===== config.mk =====
export PLATFORM = ihp-sg13g2
export DESIGN_NAME = fft_input_framer
export DESIGN_NICKNAME = d
export VERILOG_FILES = /design/src/rtl/fft_input_framer.sv
export SDC_FILE = /design/constraint.sdc
export NUM_CORES = 1
export LEC_CHECK = 0
export ABC_AREA = 1
export BUFFER_PORTS_ARGS = -buffer_cell sg13g2_buf_2
export CAP_MARGIN = 40
export CORE_UTILIZATION = 40
export CTS_CLUSTER_DIAMETER = 120
export DETAILED_ROUTE_END_ITERATION = 8
export PLACE_DENSITY_LB_ADDON = 0.05
export SLEW_MARGIN = 15
export SYNTH_ARGS = -nofsm -noshare
export SYNTH_HDL_FRONTEND = slang
export SYNTH_SLANG_ARGS = --single-unit
export TNS_END_PERCENT = 10

===== constraint.sdc =====
create_clock -name clk -period 1.05 [get_ports clk]
set_input_delay 0.1575 -clock clk [delete_from_list [all_inputs] [get_ports clk]]
set_output_delay 0.1575 -clock clk [all_outputs]
set_load 0.02 [all_outputs]

===== src/rtl/fft_input_framer.sv =====
// fft_input_framer: collects N samples into a register buffer at bit-reversed
// addresses, then drains the buffer in natural address order over a
// valid/ready handshake. Loading and draining alternate on a single buffer.
module fft_input_framer #(
   parameter int N  = 8,
   parameter int DW = 8,
   parameter int AW = $clog2(N)
) (
   input  logic          clk,
   input  logic          rst_n,
   input  logic          ena,
   input  logic [DW-1:0] in_data,
   input  logic          in_valid,
   output logic          in_ready,
   output logic [DW-1:0] out_data,
   output logic [AW-1:0] out_idx,
   output logic          out_valid,
   input  logic          out_ready,
   output logic          out_last,
   output logic          overrun
);

   typedef enum logic {
      LOAD  = 1'b0,
      DRAIN = 1'b1
   } state_t;

   localparam logic [AW-1:0] LAST_IDX = AW'(N - 1);

   state_t        state_q, state_d;
   logic [AW-1:0] wr_cnt_q, wr_cnt_d;
   logic [AW-1:0] rd_cnt_q, rd_cnt_d;
   logic          overrun_q, overrun_d;
   logic [DW-1:0] mem_q [N];
   logic [DW-1:0] mem_d [N];
   logic [AW-1:0] wr_addr;
   logic          accept;
   logic          xfer;

   // Write address is the load count with its bits mirrored
   generate
      for (genvar gi = 0; gi < AW; gi++) begin : g_bitrev
         assign wr_addr[gi] = wr_cnt_q[AW-1-gi];
      end
   endgenerate

   // Handshake outputs are pure decodes of state gated by the enable
   assign in_ready  = ena && (state_q == LOAD);
   assign out_valid = ena && (state_q == DRAIN);
   assign out_last  = out_valid && (rd_cnt_q == LAST_IDX);
   assign out_idx   = rd_cnt_q;
   assign out_data  = mem_q[rd_cnt_q];
   assign overrun   = overrun_q;

   assign accept = in_valid && in_ready;
   assign xfer   = out_valid && out_ready;

   // Next-state: counters, buffer write, phase changes and sticky overrun
   always_comb begin
      state_d   = state_q;
      wr_cnt_d  = wr_cnt_q;
      rd_cnt_d  = rd_cnt_q;
      overrun_d = overrun_q;
      mem_d     = mem_q;
      if (accept) begin
         mem_d[wr_addr] = in_data;
         wr_cnt_d       = wr_cnt_q + AW'(1);
         if (wr_cnt_q == LAST_IDX) begin
            state_d = DRAIN;
         end
      end
      if (xfer) begin
         rd_cnt_d = rd_cnt_q + AW'(1);
         if (out_last) begin
            state_d = LOAD;
         end
      end
      // A sample offered while draining is dropped and flagged
      if (in_valid && ena && (state_q == DRAIN)) begin
         overrun_d = 1'b1;
      end
   end

   // Control state register
   always_ff @(posedge clk or negedge rst_n) begin
      if (!rst_n) begin
         state_q   <= LOAD;
         wr_cnt_q  <= '0;
         rd_cnt_q  <= '0;
         overrun_q <= 1'b0;
      end else begin
         state_q   <= state_d;
         wr_cnt_q  <= wr_cnt_d;
         rd_cnt_q  <= rd_cnt_d;
         overrun_q <= overrun_d;
      end
   end

   // One register per buffer entry, cleared by reset so a partial frame is lost
   generate
      for (genvar gi = 0; gi < N; gi++) begin : g_mem
         always_ff @(posedge clk or negedge rst_n) begin
            if (!rst_n) begin
               mem_q[gi] <= '0;
            end else begin
               mem_q[gi] <= mem_d[gi];
            end
         end
      end
   endgenerate

endmodule


==> out/metrics.cfg, run 1 <==
[global_route]
grt_busiest_layer = Metal2
grtUsagemetal4_pct = 0
use_metal2_pct = 19.9
grt_util_metal3_pct = 14.0
grt_pass1_vias = 3581
grt_pass1_wl_um = 24400
grt-ovfl-total = 0
grt_max_degree = 17
grt_usage_pct = 8.33
antenna_found_initial = 0

[yosys]
ys_ff_latch = 72
ys_seq_area_share_pct = 52.9
synth_area_mm2 = 0.00667
syn_nets = 468
yosys_warnings = 1
synth.distinct_cells = 22
syn_inst = 455
synth.avg_cell_area_um2 = 14.7

[worst_setup_path]
worstRegToRegCells = 7
crit_path_end_kind = output port
critPathKind = flip-flop to output port
crit_arrival_ps = 1160
worstPathRequired_ps = 890
start_kind = flip-flop
regToRegEndpoint = mem_q[46]$_DFFE_PN0P_
timing.rr.start = state_q$_DFF_PN0_
startpoint = out_idx[0]$_DFFE_PN0P_
cp_max_fo = 8
r2r_slack_ps = 70
endpoint = out_data[1]

[die]
die_width_um = 164
rows = 33
die-height_um = 164
ios = 28
tap_cells = 0
die_area_mm2 = 0.0269
initial_utilization_pct = 41.6
core_area_mm2 = 0.0160

[timing]
max_freq_mhz = 756
setup_violations = 11
finalCritPeriodShare_pct = 126
worst_pin_slew_ps = 250
skew_ps = 3.46
rsz0062_at_grt = true
relSlewSlack_pct = 90.0
slew_violations = 0
drv_fanout = 1
worst_slack_ps = -272
finalHoldViolations = 0
post-route-min-period_ps = 1320

[power_and_ir_drop]
p_comb_share_pct = 35.7
p_leak_nw = 526
peakVddDrop_mv = 25.6
internal_power_mw = 8.56
p_seq_share_pct = 48.1
p_per_area_mw_per_mm2 = 1450
p_sw_share_pct = 29.5
p_clk_share_pct = 16.2
p_sw_mw = 3.58

[final_layout]
final.fill_count = 955
multi_input_area_mm2 = 0.00296
antenna_cells = 0
layout.nets = 578
regArea_mm2 = 0.00353
drive_above_1_share_pct = 25.2
final_core_util_pct = 52.3
areaGrowthSynthToFinish_pct = 25.9

[detailed_routing]
finalWirelength_um = 15400
wire_per_inst_um = 26.9
dr.pass1.iters = 5
antenna_left = 0
via_per_inst = 5.89
initialDrtViolationCount = 181
drcViolationCount = 0
vias = 3364

[clocking]
clk_pin_slew_worst_paths_ps = 40
cts_buffers = 17
cts_tree = done
cts_root_buf = buf_4
clk_latency_ps = 330
hold_buffers = 0
cts_max_level = 4
numClockSinks = 72
clk_path_buf_depth = 2

[placed_design]
dp_hpwl_um = 11700
globalplace.congestion = 0.476
pre_cts_ws_ps = -17.4
port-buffer-count = 27

[run]
drv_cap = 0

[outcome]
violations = fanout limit, setup timing
status = finished with violations

[hold_path]
hold_path_class = primary input to flip-flop

## critical path, stage by stage (launching register included)
cell and delay, ps:
dfrbpq_2 240, nor2_2 140, buf_8 120, nand2_1 50, nand3_1 50, nor2_2 40, nor2_2 80, buf_8 100
## worst min path at each step
stage	start	end	slack, ps	depth (start not counted)
final	in_valid	overrun$_DFFE_PN0P_	40	2
after global routing	in_valid	overrun$_DFFE_PN0P_	20	2
after CTS	in_valid	overrun$_DFFE_PN0P_	30	2
after detailed placement	mem_q[52]$_DFFE_PN0P_	mem_q[52]$_DFFE_PN0P_	280	2
after global placement	overrun$_DFFE_PN0P_	overrun$_DFFE_PN0P_	270	1
after floorplan	rst_n	mem_q[0]$_DFFE_PN0P_	250	0
## through the flow
step / power [mW] / cell area (µm²) / hold WS (ps) / cells / TNS (ps)
global route: 12.8 / 8400 / 24.4 / 571 / -3110
detailed placement: 9.50 / 7610 / 278 / 542 / -46.0
CTS: 12.1 / 8320 / 35.0 / 571 / -2250
finish: 12.1 / 8400 / 42.6 / 571 / -2170
floorplan: 7.87 / 6700 / 255 / 455 / 0
global placement: 9.48 / 7610 / 272 / 542 / 0
## logic make-up after synthesis
logic type	after synthesis	share of synthesized area [%]
AND/OR/NAND/NOR	325	38.9
flip-flops	72	52.9
buffers and inverters	36	4.82
AO/OA/AOI/OAI	18	2.56
XOR/XNOR	4	0.871
## registers in the layout, indices dropped and copies added, names as in the netlist
name / count
out_idx: 3
mem_q: 64
wr_cnt_q: 3
overrun: 1
state_q: 1
## synthesized netlist by cell type, drive strengths merged
master  count  area (µm²)
a21o        2        25.4
a21oi       8        72.6
and2        1        9.07
buf        19         221
dfrbpq     72        3530
inv        17        99.8
nand2     181        1350
nand2b      3        27.2
nand3      79         717
nor2       46         341
nor2b       6        54.4
nor3        9        96.2
o21ai       8        72.6
xnor2       4        58.1
## cell usage in the layout, fill, tap and decap left out
cell      Yosys  layout
nand2b_1      3       3
and2_1        1       1
inv_1        15      22
buf_1        11      33
inv_4         1       2
a21oi_2       0       2
dfrbpq_2      0       3
buf_4         2      11
buf_16        0       1
nor3_2        2       9
xnor2_1       4       4
nor2b_1       6       6
buf_8         4      39
o21ai_1       8       8
nand3_1      79      79
nor2_2        2      18
a21oi_1       8       6
a21o_1        2       2
nor2_1       44      28
buf_2         2      43
nand2_2       9      15
inv_2         1       1
dfrbpq_1     72      69
nand2_1     172     166
## final cells by class
class                      instances  area share (%)
timing repair buffer             110            16.2
sequential                        72            42.1
clock inverter                     8           0.519
clock buffer                      17            4.67
multi-input combinational        347            35.3
inverter                          17            1.25
## repair_timing
item / 4_1_cts / 5_1_grt
gates resized for setup: 38 / 15
setup buffers: 4 / 0
endpoints found under the hold margin: 0 / 0
pin swaps: 10 / 1
endpoints found under the setup margin: 12 / 30
## layer usage
layer	routed length [µm]	share of wire, %
Metal4	499	3.2
Metal5	0	0
Metal2	7570	49
Metal3	7320	48
## power groups by stage
stage / sequential, mW / clock, mW / combinational [mW]
6_report: 5.84 / 1.96 / 4.33
4_1_cts: 5.84 / 1.99 / 4.24
3_5_place_dp: 5.85 / 0 / 3.66
5_1_grt: 5.95 / 2.11 / 4.79
2_1_floorplan: 5.68 / 0 / 2.19
3_3_place_gp: 5.85 / 0 / 3.64
Power figures use the tool's default switching activity.
==> inputs of run 2 (changes only) <==
--- a/config.mk
+++ b/config.mk
@@ -11,7 +11,7 @@
 export CORE_UTILIZATION = 40
 export CTS_CLUSTER_DIAMETER = 120
 export DETAILED_ROUTE_END_ITERATION = 8
-export PLACE_DENSITY_LB_ADDON = 0.05
+export PLACE_DENSITY = 0.54
 export SLEW_MARGIN = 15
 export SYNTH_ARGS = -nofsm -noshare
 export SYNTH_HDL_FRONTEND = slang
==> run 2 against run 1 <==
The run still ends with fanout limit, setup timing unresolved. Fmax is 1.5% lower. Die area stayed put. Sequential power shrank 0.9%. Via count is 3.8% lower. Critical path type unchanged.
==> out/metrics.cfg, run 2 (synthesis results as in run 1) <==
[timing]
slew_violations = 0  ; unchanged
skew_ps = 4.83  ; was 3.46 ps
finalHoldViolations = 0  ; unchanged
max_freq_mhz = 745  ; was 756 MHz
relSlewSlack_pct = 91.9  ; was 90.0%
worst_slack_ps = -292  ; was -272 ps
post-route-min-period_ps = 1340  ; was 1320 ps
rsz0062_at_grt = true  ; unchanged
finalCritPeriodShare_pct = 128  ; was 126%
whs_ps = 42.7  ; was 42.6 ps
fin_tns_setup_ps = -2270  ; was -2170 ps
drv_fanout = 1  ; unchanged
setup_violations = 9  ; was 11
worst_pin_slew_ps = 204  ; was 250 ps

[worst_setup_path]
regToRegEndpoint = mem_q[29]$_DFFE_PN0P_  ; was mem_q[46]$_DFFE_PN0P_
path_cells = buf_8 > nor2_2 > buf_2 > nand2_1 > nand3_1 > nor2_2 > nor2_2 > buf_8  ; was nor2_2 > buf_8 > nand2_1 > nand3_1 > nor2_2 > nor2_2 > buf_8
timing.rr.start = state_q$_DFF_PN0_  ; unchanged
cp_slowest_cell = dfrbpq_2  ; unchanged
critPathKind = flip-flop to output port  ; unchanged
start_kind = flip-flop  ; unchanged
worstPathRequired_ps = 890  ; about the same
r2r_slack_ps = 90  ; was 70 ps
critical_path.most_common_cell = nor2_2  ; unchanged
cp_max_fo = 4  ; was 8
crit_path_end_kind = output port  ; unchanged
crit_arrival_ps = 1180  ; was 1160 ps
worstRegToRegCells = 6  ; was 7
slowest_delay_ps = 200  ; was 240 ps

[run]
drv_cap = 0  ; unchanged

[clocking]
cts_buffers = 17  ; unchanged
hold_buffers = 0  ; unchanged
cts_tree = done  ; unchanged
numClockSinks = 72  ; unchanged
clk_path_buf_depth = 2  ; unchanged
cts_max_level = 4  ; unchanged
clk_latency_ps = 330  ; about the same
clk_pin_slew_worst_paths_ps = 30  ; was 40 ps
cts_root_buf = buf_4  ; unchanged

[die]
ios = 28  ; unchanged
die_width_um = 164  ; unchanged
die-height_um = 164  ; unchanged
die_area_mm2 = 0.0269  ; unchanged
tap_cells = 0  ; unchanged
core_area_mm2 = 0.0160  ; unchanged
initial_utilization_pct = 41.6  ; unchanged
rows = 33  ; unchanged

[final_layout]
layout.nets = 570  ; was 578
layout_common_cells = nand2_1 (168), nand3_1 (79), dfrbpq_1 (69)  ; was nand2_1 (166), nand3_1 (79), dfrbpq_1 (69)
final_cell_area_mm2 = 0.00816  ; was 0.00840 mm²
antenna_cells = 0  ; unchanged
drive_above_1_share_pct = 23.8  ; was 25.2%
final_core_util_pct = 50.8  ; was 52.3%
final-instance-count-excl-fill = 563  ; was 571
final_common_cell = nand2_1  ; unchanged
areaGrowthSynthToFinish_pct = 22.3  ; was 25.9%
regMostFlops = mem_q  ; unchanged
largest_reg_flops = 64  ; unchanged

[hold_path]
whs_endpoint = overrun$_DFFE_PN0P_  ; unchanged
hold_depth = 2  ; unchanged
hold_path_class = primary input to flip-flop  ; unchanged
worstHoldStart = in_valid  ; unchanged

[detailed_routing]
wire_per_inst_um = 25.7  ; was 26.9 µm
vias = 3237  ; was 3364
drcViolationCount = 0  ; unchanged
antenna_left = 0  ; unchanged
dr.pass1.iters = 4  ; was 5
initialDrtViolationCount = 167  ; was 181
via_per_inst = 5.75  ; was 5.89
finalWirelength_um = 14500  ; was 15400 µm

[power_and_ir_drop]
p_comb_share_pct = 34.3  ; was 35.7%
p_clk_share_pct = 16.7  ; was 16.2%
p_sw_mw = 3.45  ; was 3.58 mW
p_sw_share_pct = 29.2  ; was 29.5%
p_per_area_mw_per_mm2 = 1450  ; about the same
p_seq_share_pct = 49.1  ; was 48.1%
internal_power_mw = 8.35  ; was 8.56 mW
p_leak_nw = 536  ; was 526 nW
power.total_mw = 11.8  ; was 12.1 mW
peakVddDrop_mv = 11.6  ; was 25.6 mV

[placed_design]
pre_cts_ws_ps = -148  ; was -17.4 ps
globalplace.congestion = 0.486  ; was 0.476
placed_cells = 535  ; was 542
dpl-instance-area_mm2 = 0.00745  ; was 0.00761 mm²
port-buffer-count = 27  ; unchanged
dp_hpwl_um = 11000  ; was 11700 µm

[global_route]
antenna_found_initial = 0  ; unchanged
grt_pass1_wl_um = 22800  ; was 24400 µm
grt_max_degree = 17  ; unchanged
grt_pass1_vias = 3378  ; was 3581
grt_usage_pct = 7.73  ; was 8.33%
grt-ovfl-total = 0  ; unchanged

[outcome]
status = finished with violations  ; unchanged
violations = fanout limit, setup timing  ; unchanged

run 2: changes by cell type in the layout (fill, tap and decap cells not counted), sizes merged:
| cell | before | now |
|---|---|---|
| buf | 127 | 119 |
run 2: how the worst max path moves through the flow:
stage | start | slack, ps | cells past startpoint | end
3_3_place_gp | out_idx[0]$_DFFE_PN0P_ | -40 | 8 | out_data[6]
4_1_cts | out_idx[0]$_DFFE_PN0P_ | -310 | 8 | out_data[7]
2_1_floorplan | out_idx[0]$_DFFE_PN0P_ | 40 | 8 | out_data[6]
5_1_grt | out_idx[0]$_DFFE_PN0P_ | -390 | 8 | out_data[4]
6_report | out_idx[0]$_DFFE_PN0P_ | -290 | 8 | out_data[7]
3_5_place_dp | out_idx[0]$_DFFE_PN0P_ | -150 | 8 | out_data[3]
run 2: layout make-up:
class | count | area [µm²]
sequential | 72 | 3530
timing repair buffer | 102 | 1160
fill | 966 | 7890
inverter | 17 | 99.8
clock inverter | 8 | 43.5
clock buffer | 17 | 392
multi-input combinational | 347 | 2930
run 2: metal layers:
layer / vias up / global-route usage (%) / routed length [µm]
Metal5: - / 0 / 0
Metal3: 67 / 13.2 / 6790
Metal4: 0 / 0 / 514
Metal2: 1442 / 18.2 / 7150
Metal1: 1728 / - / -
run 2: worst max-delay path, delay by kind of cell, from the launching register on:
family	cells	cell delay, ps
buffers and inverters	3	310
flip-flops	1	200
AND/OR/NAND/NOR	5	340
run 2: power groups by stage:
stage / Combinational [mW] / Sequential (mW) / Clock, mW
6_report: 4.04 / 5.79 / 1.97
4_1_cts: 3.98 / 5.80 / 2.00
2_1_floorplan: 2.19 / 5.68 / 0
5_1_grt: 4.51 / 5.88 / 2.13
3_5_place_dp: 3.55 / 5.82 / 0
3_3_place_gp: 3.50 / 5.82 / 0
run 2: what timing repair did:
item | 4_1_cts | 5_1_grt
cloned | 0 | 0
resized for setup | 33 | 18
setup buffers | 3 | 0
setup endpoints to repair | 10 | 70
pin swaps | 8 | 3
==> inputs of run 3 (changes only) <==
--- a/config.mk
+++ b/config.mk
@@ -8,6 +8,7 @@
 export ABC_AREA = 1
 export BUFFER_PORTS_ARGS = -buffer_cell sg13g2_buf_2
 export CAP_MARGIN = 40
+export CORE_MARGIN = 20
 export CORE_UTILIZATION = 40
 export CTS_CLUSTER_DIAMETER = 120
 export DETAILED_ROUTE_END_ITERATION = 8
==> constraint.sdc (replaced) <==
create_clock -name clk -period 1.4 [get_ports clk]
set_input_delay 0.21 -clock clk [delete_from_list [all_inputs] [get_ports clk]]
set_output_delay 0.21 -clock clk [all_outputs]
set_load 0.02 [all_outputs]
==> run 3 against run 2 <==
The run ends with fanout limit unresolved. Die area up 6.2%. Highest routed layer is now Metal5. Design area fell by 2.6%. Sequential share of layout area rose by 1.2 points. Hold slack improved by 48 ps. Combinational power decreased by 27%. Sequential power fell by 24%. Clock skew down 1.2 ps. Wire length rose by 0.93%. Register-to-register slack better by 150 ps. Total power decreased by 25%. Sequential cell count unchanged. Final cell count shrank 2.0%.
==> out/metrics.cfg, run 3 (synthesis results as in run 1) <==
[timing]
slew_violations = 0  ; unchanged
drv_fanout = 1  ; unchanged
skew_ps = 3.68  ; was 4.83 ps
finalCritPeriodShare_pct = 98.4
rsz0062_at_grt = true  ; unchanged
worst_pin_slew_ps = 321  ; was 204 ps
setup_violations = 0  ; was 9
worst_slack_ps = 22.7  ; was -292 ps
finalHoldViolations = 0  ; unchanged
max_freq_mhz = 726
post-route-min-period_ps = 1380
relSlewSlack_pct = 87.2  ; was 91.9%

[die]
core_area_mm2 = 0.0160  ; unchanged
ios = 28  ; unchanged
tap_cells = 0  ; unchanged
die_width_um = 169  ; was 164 µm
rows = 33  ; unchanged
die_area_mm2 = 0.0286  ; was 0.0269 mm²
initial_utilization_pct = 41.6  ; unchanged
die-height_um = 169  ; was 164 µm

[clocking]
cts_buffers = 17  ; unchanged
hold_buffers = 0  ; unchanged
numClockSinks = 72  ; unchanged
clk_pin_slew_worst_paths_ps = 30  ; about the same
cts_max_level = 4  ; unchanged
clk_latency_ps = 340  ; was 330 ps
cts_tree = done  ; unchanged
cts_root_buf = buf_4  ; unchanged
clk_path_buf_depth = 2  ; unchanged

[power_and_ir_drop]
power.total_mw = 8.81  ; was 11.8 mW
peakVddDrop_mv = 18.4  ; was 11.6 mV
p_sw_share_pct = 29.3  ; was 29.2%
p_sw_mw = 2.58  ; was 3.45 mW
p_per_area_mw_per_mm2 = 1110  ; was 1450 mW/mm²
p_leak_nw = 547  ; was 536 nW
p_comb_share_pct = 33.4  ; was 34.3%
p_clk_share_pct = 16.7  ; about the same
p_seq_share_pct = 49.9  ; was 49.1%
internal_power_mw = 6.23  ; was 8.35 mW

[placed_design]
pre_cts_ws_ps = 179  ; was -148 ps
globalplace.congestion = 0.488  ; was 0.486
dp_hpwl_um = 10900  ; was 11000 µm
port-buffer-count = 27  ; unchanged

[final_layout]
areaGrowthSynthToFinish_pct = 19.1  ; was 22.3%
drive_above_1_share_pct = 18.3  ; was 23.8%
regMostFlops = mem_q  ; unchanged
layout_common_cells = nand2_1 (170), nand3_1 (79), dfrbpq_1 (70)  ; was nand2_1 (168), nand3_1 (79), dfrbpq_1 (69)
final_common_cell = nand2_1  ; unchanged
largest_reg_flops = 64  ; unchanged
antenna_cells = 0  ; unchanged
layout.nets = 559  ; was 570
final.fill_count = 964  ; was 966

[hold_path]
hold_path_class = primary input to flip-flop  ; unchanged

[detailed_routing]
wl_metal4_um = 397  ; was 514 µm
drcViolationCount = 0  ; unchanged
finalWirelength_um = 14600  ; was 14500 µm
wl_metal2_um = 7560  ; was 7150 µm
initialDrtViolationCount = 152  ; was 167
antenna_left = 0  ; unchanged
wire_per_inst_um = 26.4  ; was 25.7 µm
dr.pass1.iters = 4  ; unchanged
routed-wl-metal3_um = 6610  ; was 6790 µm
via_per_inst = 6.12  ; was 5.75
vias = 3376  ; was 3237

[outcome]
violations = fanout limit  ; was fanout limit, setup timing
status = finished with violations  ; unchanged

[worst_setup_path]
cp_max_fo = 8  ; was 4
worstPathRequired_ps = 1190  ; was 890 ps
start_kind = flip-flop  ; unchanged
crit_arrival_ps = 1170  ; was 1180 ps
crit_path_end_kind = output port  ; unchanged
critPathKind = flip-flop to output port  ; unchanged

[global_route]
grt-ovfl-total = 0  ; unchanged
grt_usage_pct = 7.24  ; was 7.73%
grt_pass1_vias = 3397  ; was 3378
grt_max_degree = 17  ; unchanged
grt_pass1_wl_um = 22800  ; about the same
antenna_found_initial = 0  ; unchanged

[run]
drv_cap = 0  ; unchanged

## run 3: area by class of cell
cell class / instances / area, µm² / area share (%)
clock buffer: 17 / 392 / 4.93
timing repair buffer: 91 / 985 / 12.4
sequential: 72 / 3530 / 44.5
inverter: 17 / 107 / 1.35
multi-input combinational: 347 / 2880 / 36.3
clock inverter: 8 / 43.5 / 0.548
## run 3: path summary, 6_finish.rpt
kind | startpoint | endpoint | slack, ps | depth (start not counted)
setup / recovery | out_idx[0]$_DFFE_PN0P_ | out_data[1] | 20 | 8
hold / removal | in_valid | overrun$_DFFE_PN0P_ | 90 | 2
setup reg to reg | state_q$_DFF_PN0_ | mem_q[21]$_DFFE_PN0P_ | 240 | 7
hold reg to reg | overrun$_DFFE_PN0P_ | overrun$_DFFE_PN0P_ | 280 | 1
max in group asynchronous | rst_n | mem_q[37]$_DFFE_PN0P_ | 840 | 3
min in group asynchronous | rst_n | mem_q[52]$_DFFE_PN0P_ | 280 | 2
## run 3: routing by layer
metal   GRT usage, %  vias up  share of wire (%)
Metal5             0        -               0.15
Metal4             0        2                2.7
Metal3          11.7       80                 45
Metal2          18.0     1584                 52
Metal1             -     1710                  -
## run 3: per-stage QoR
stage / std cells / cell area (µm²) / setup TNS, ps / hold WS (ps) / util, %
global placement: 519 / 7150 / 0 / 275 / 44.6
floorplan: 455 / 6670 / 0 / 263 / -
detailed placement: 519 / 7150 / 0 / 277 / 44.6
finish: 552 / 7940 / 0 / 91.0 / 49.5
CTS: 544 / 7700 / -28.9 / 80.3 / 48.0
global route: 552 / 7940 / -480 / 71.5 / 49.5
## run 3: what timing repair did
item / in CTS / in global routing
gates cloned: 0 / 0
pin swaps: 0 / 13
endpoints found under the setup margin: 9 / 8
setup buffers: 0 / 8
resized for setup: 25 / 25
## run 3: critical path: stages (launching register included)
cell	delay (ps)
dfrbpq_2	220
buf_1	90
nor2_2	50
buf_8	90
nand2_1	30
nand3_1	110
nor2_1	80
nor2_1	50
buf_2	100
## run 3: power by group through the flow
stage	clock (mW)	combinational [mW]	sequential [mW]
floorplan	0	1.58	4.26
global placement	0	2.37	4.42
detailed placement	0	2.39	4.41
CTS	1.49	2.55	4.40
global route	1.57	3.26	4.48
finish	1.47	2.94	4.40
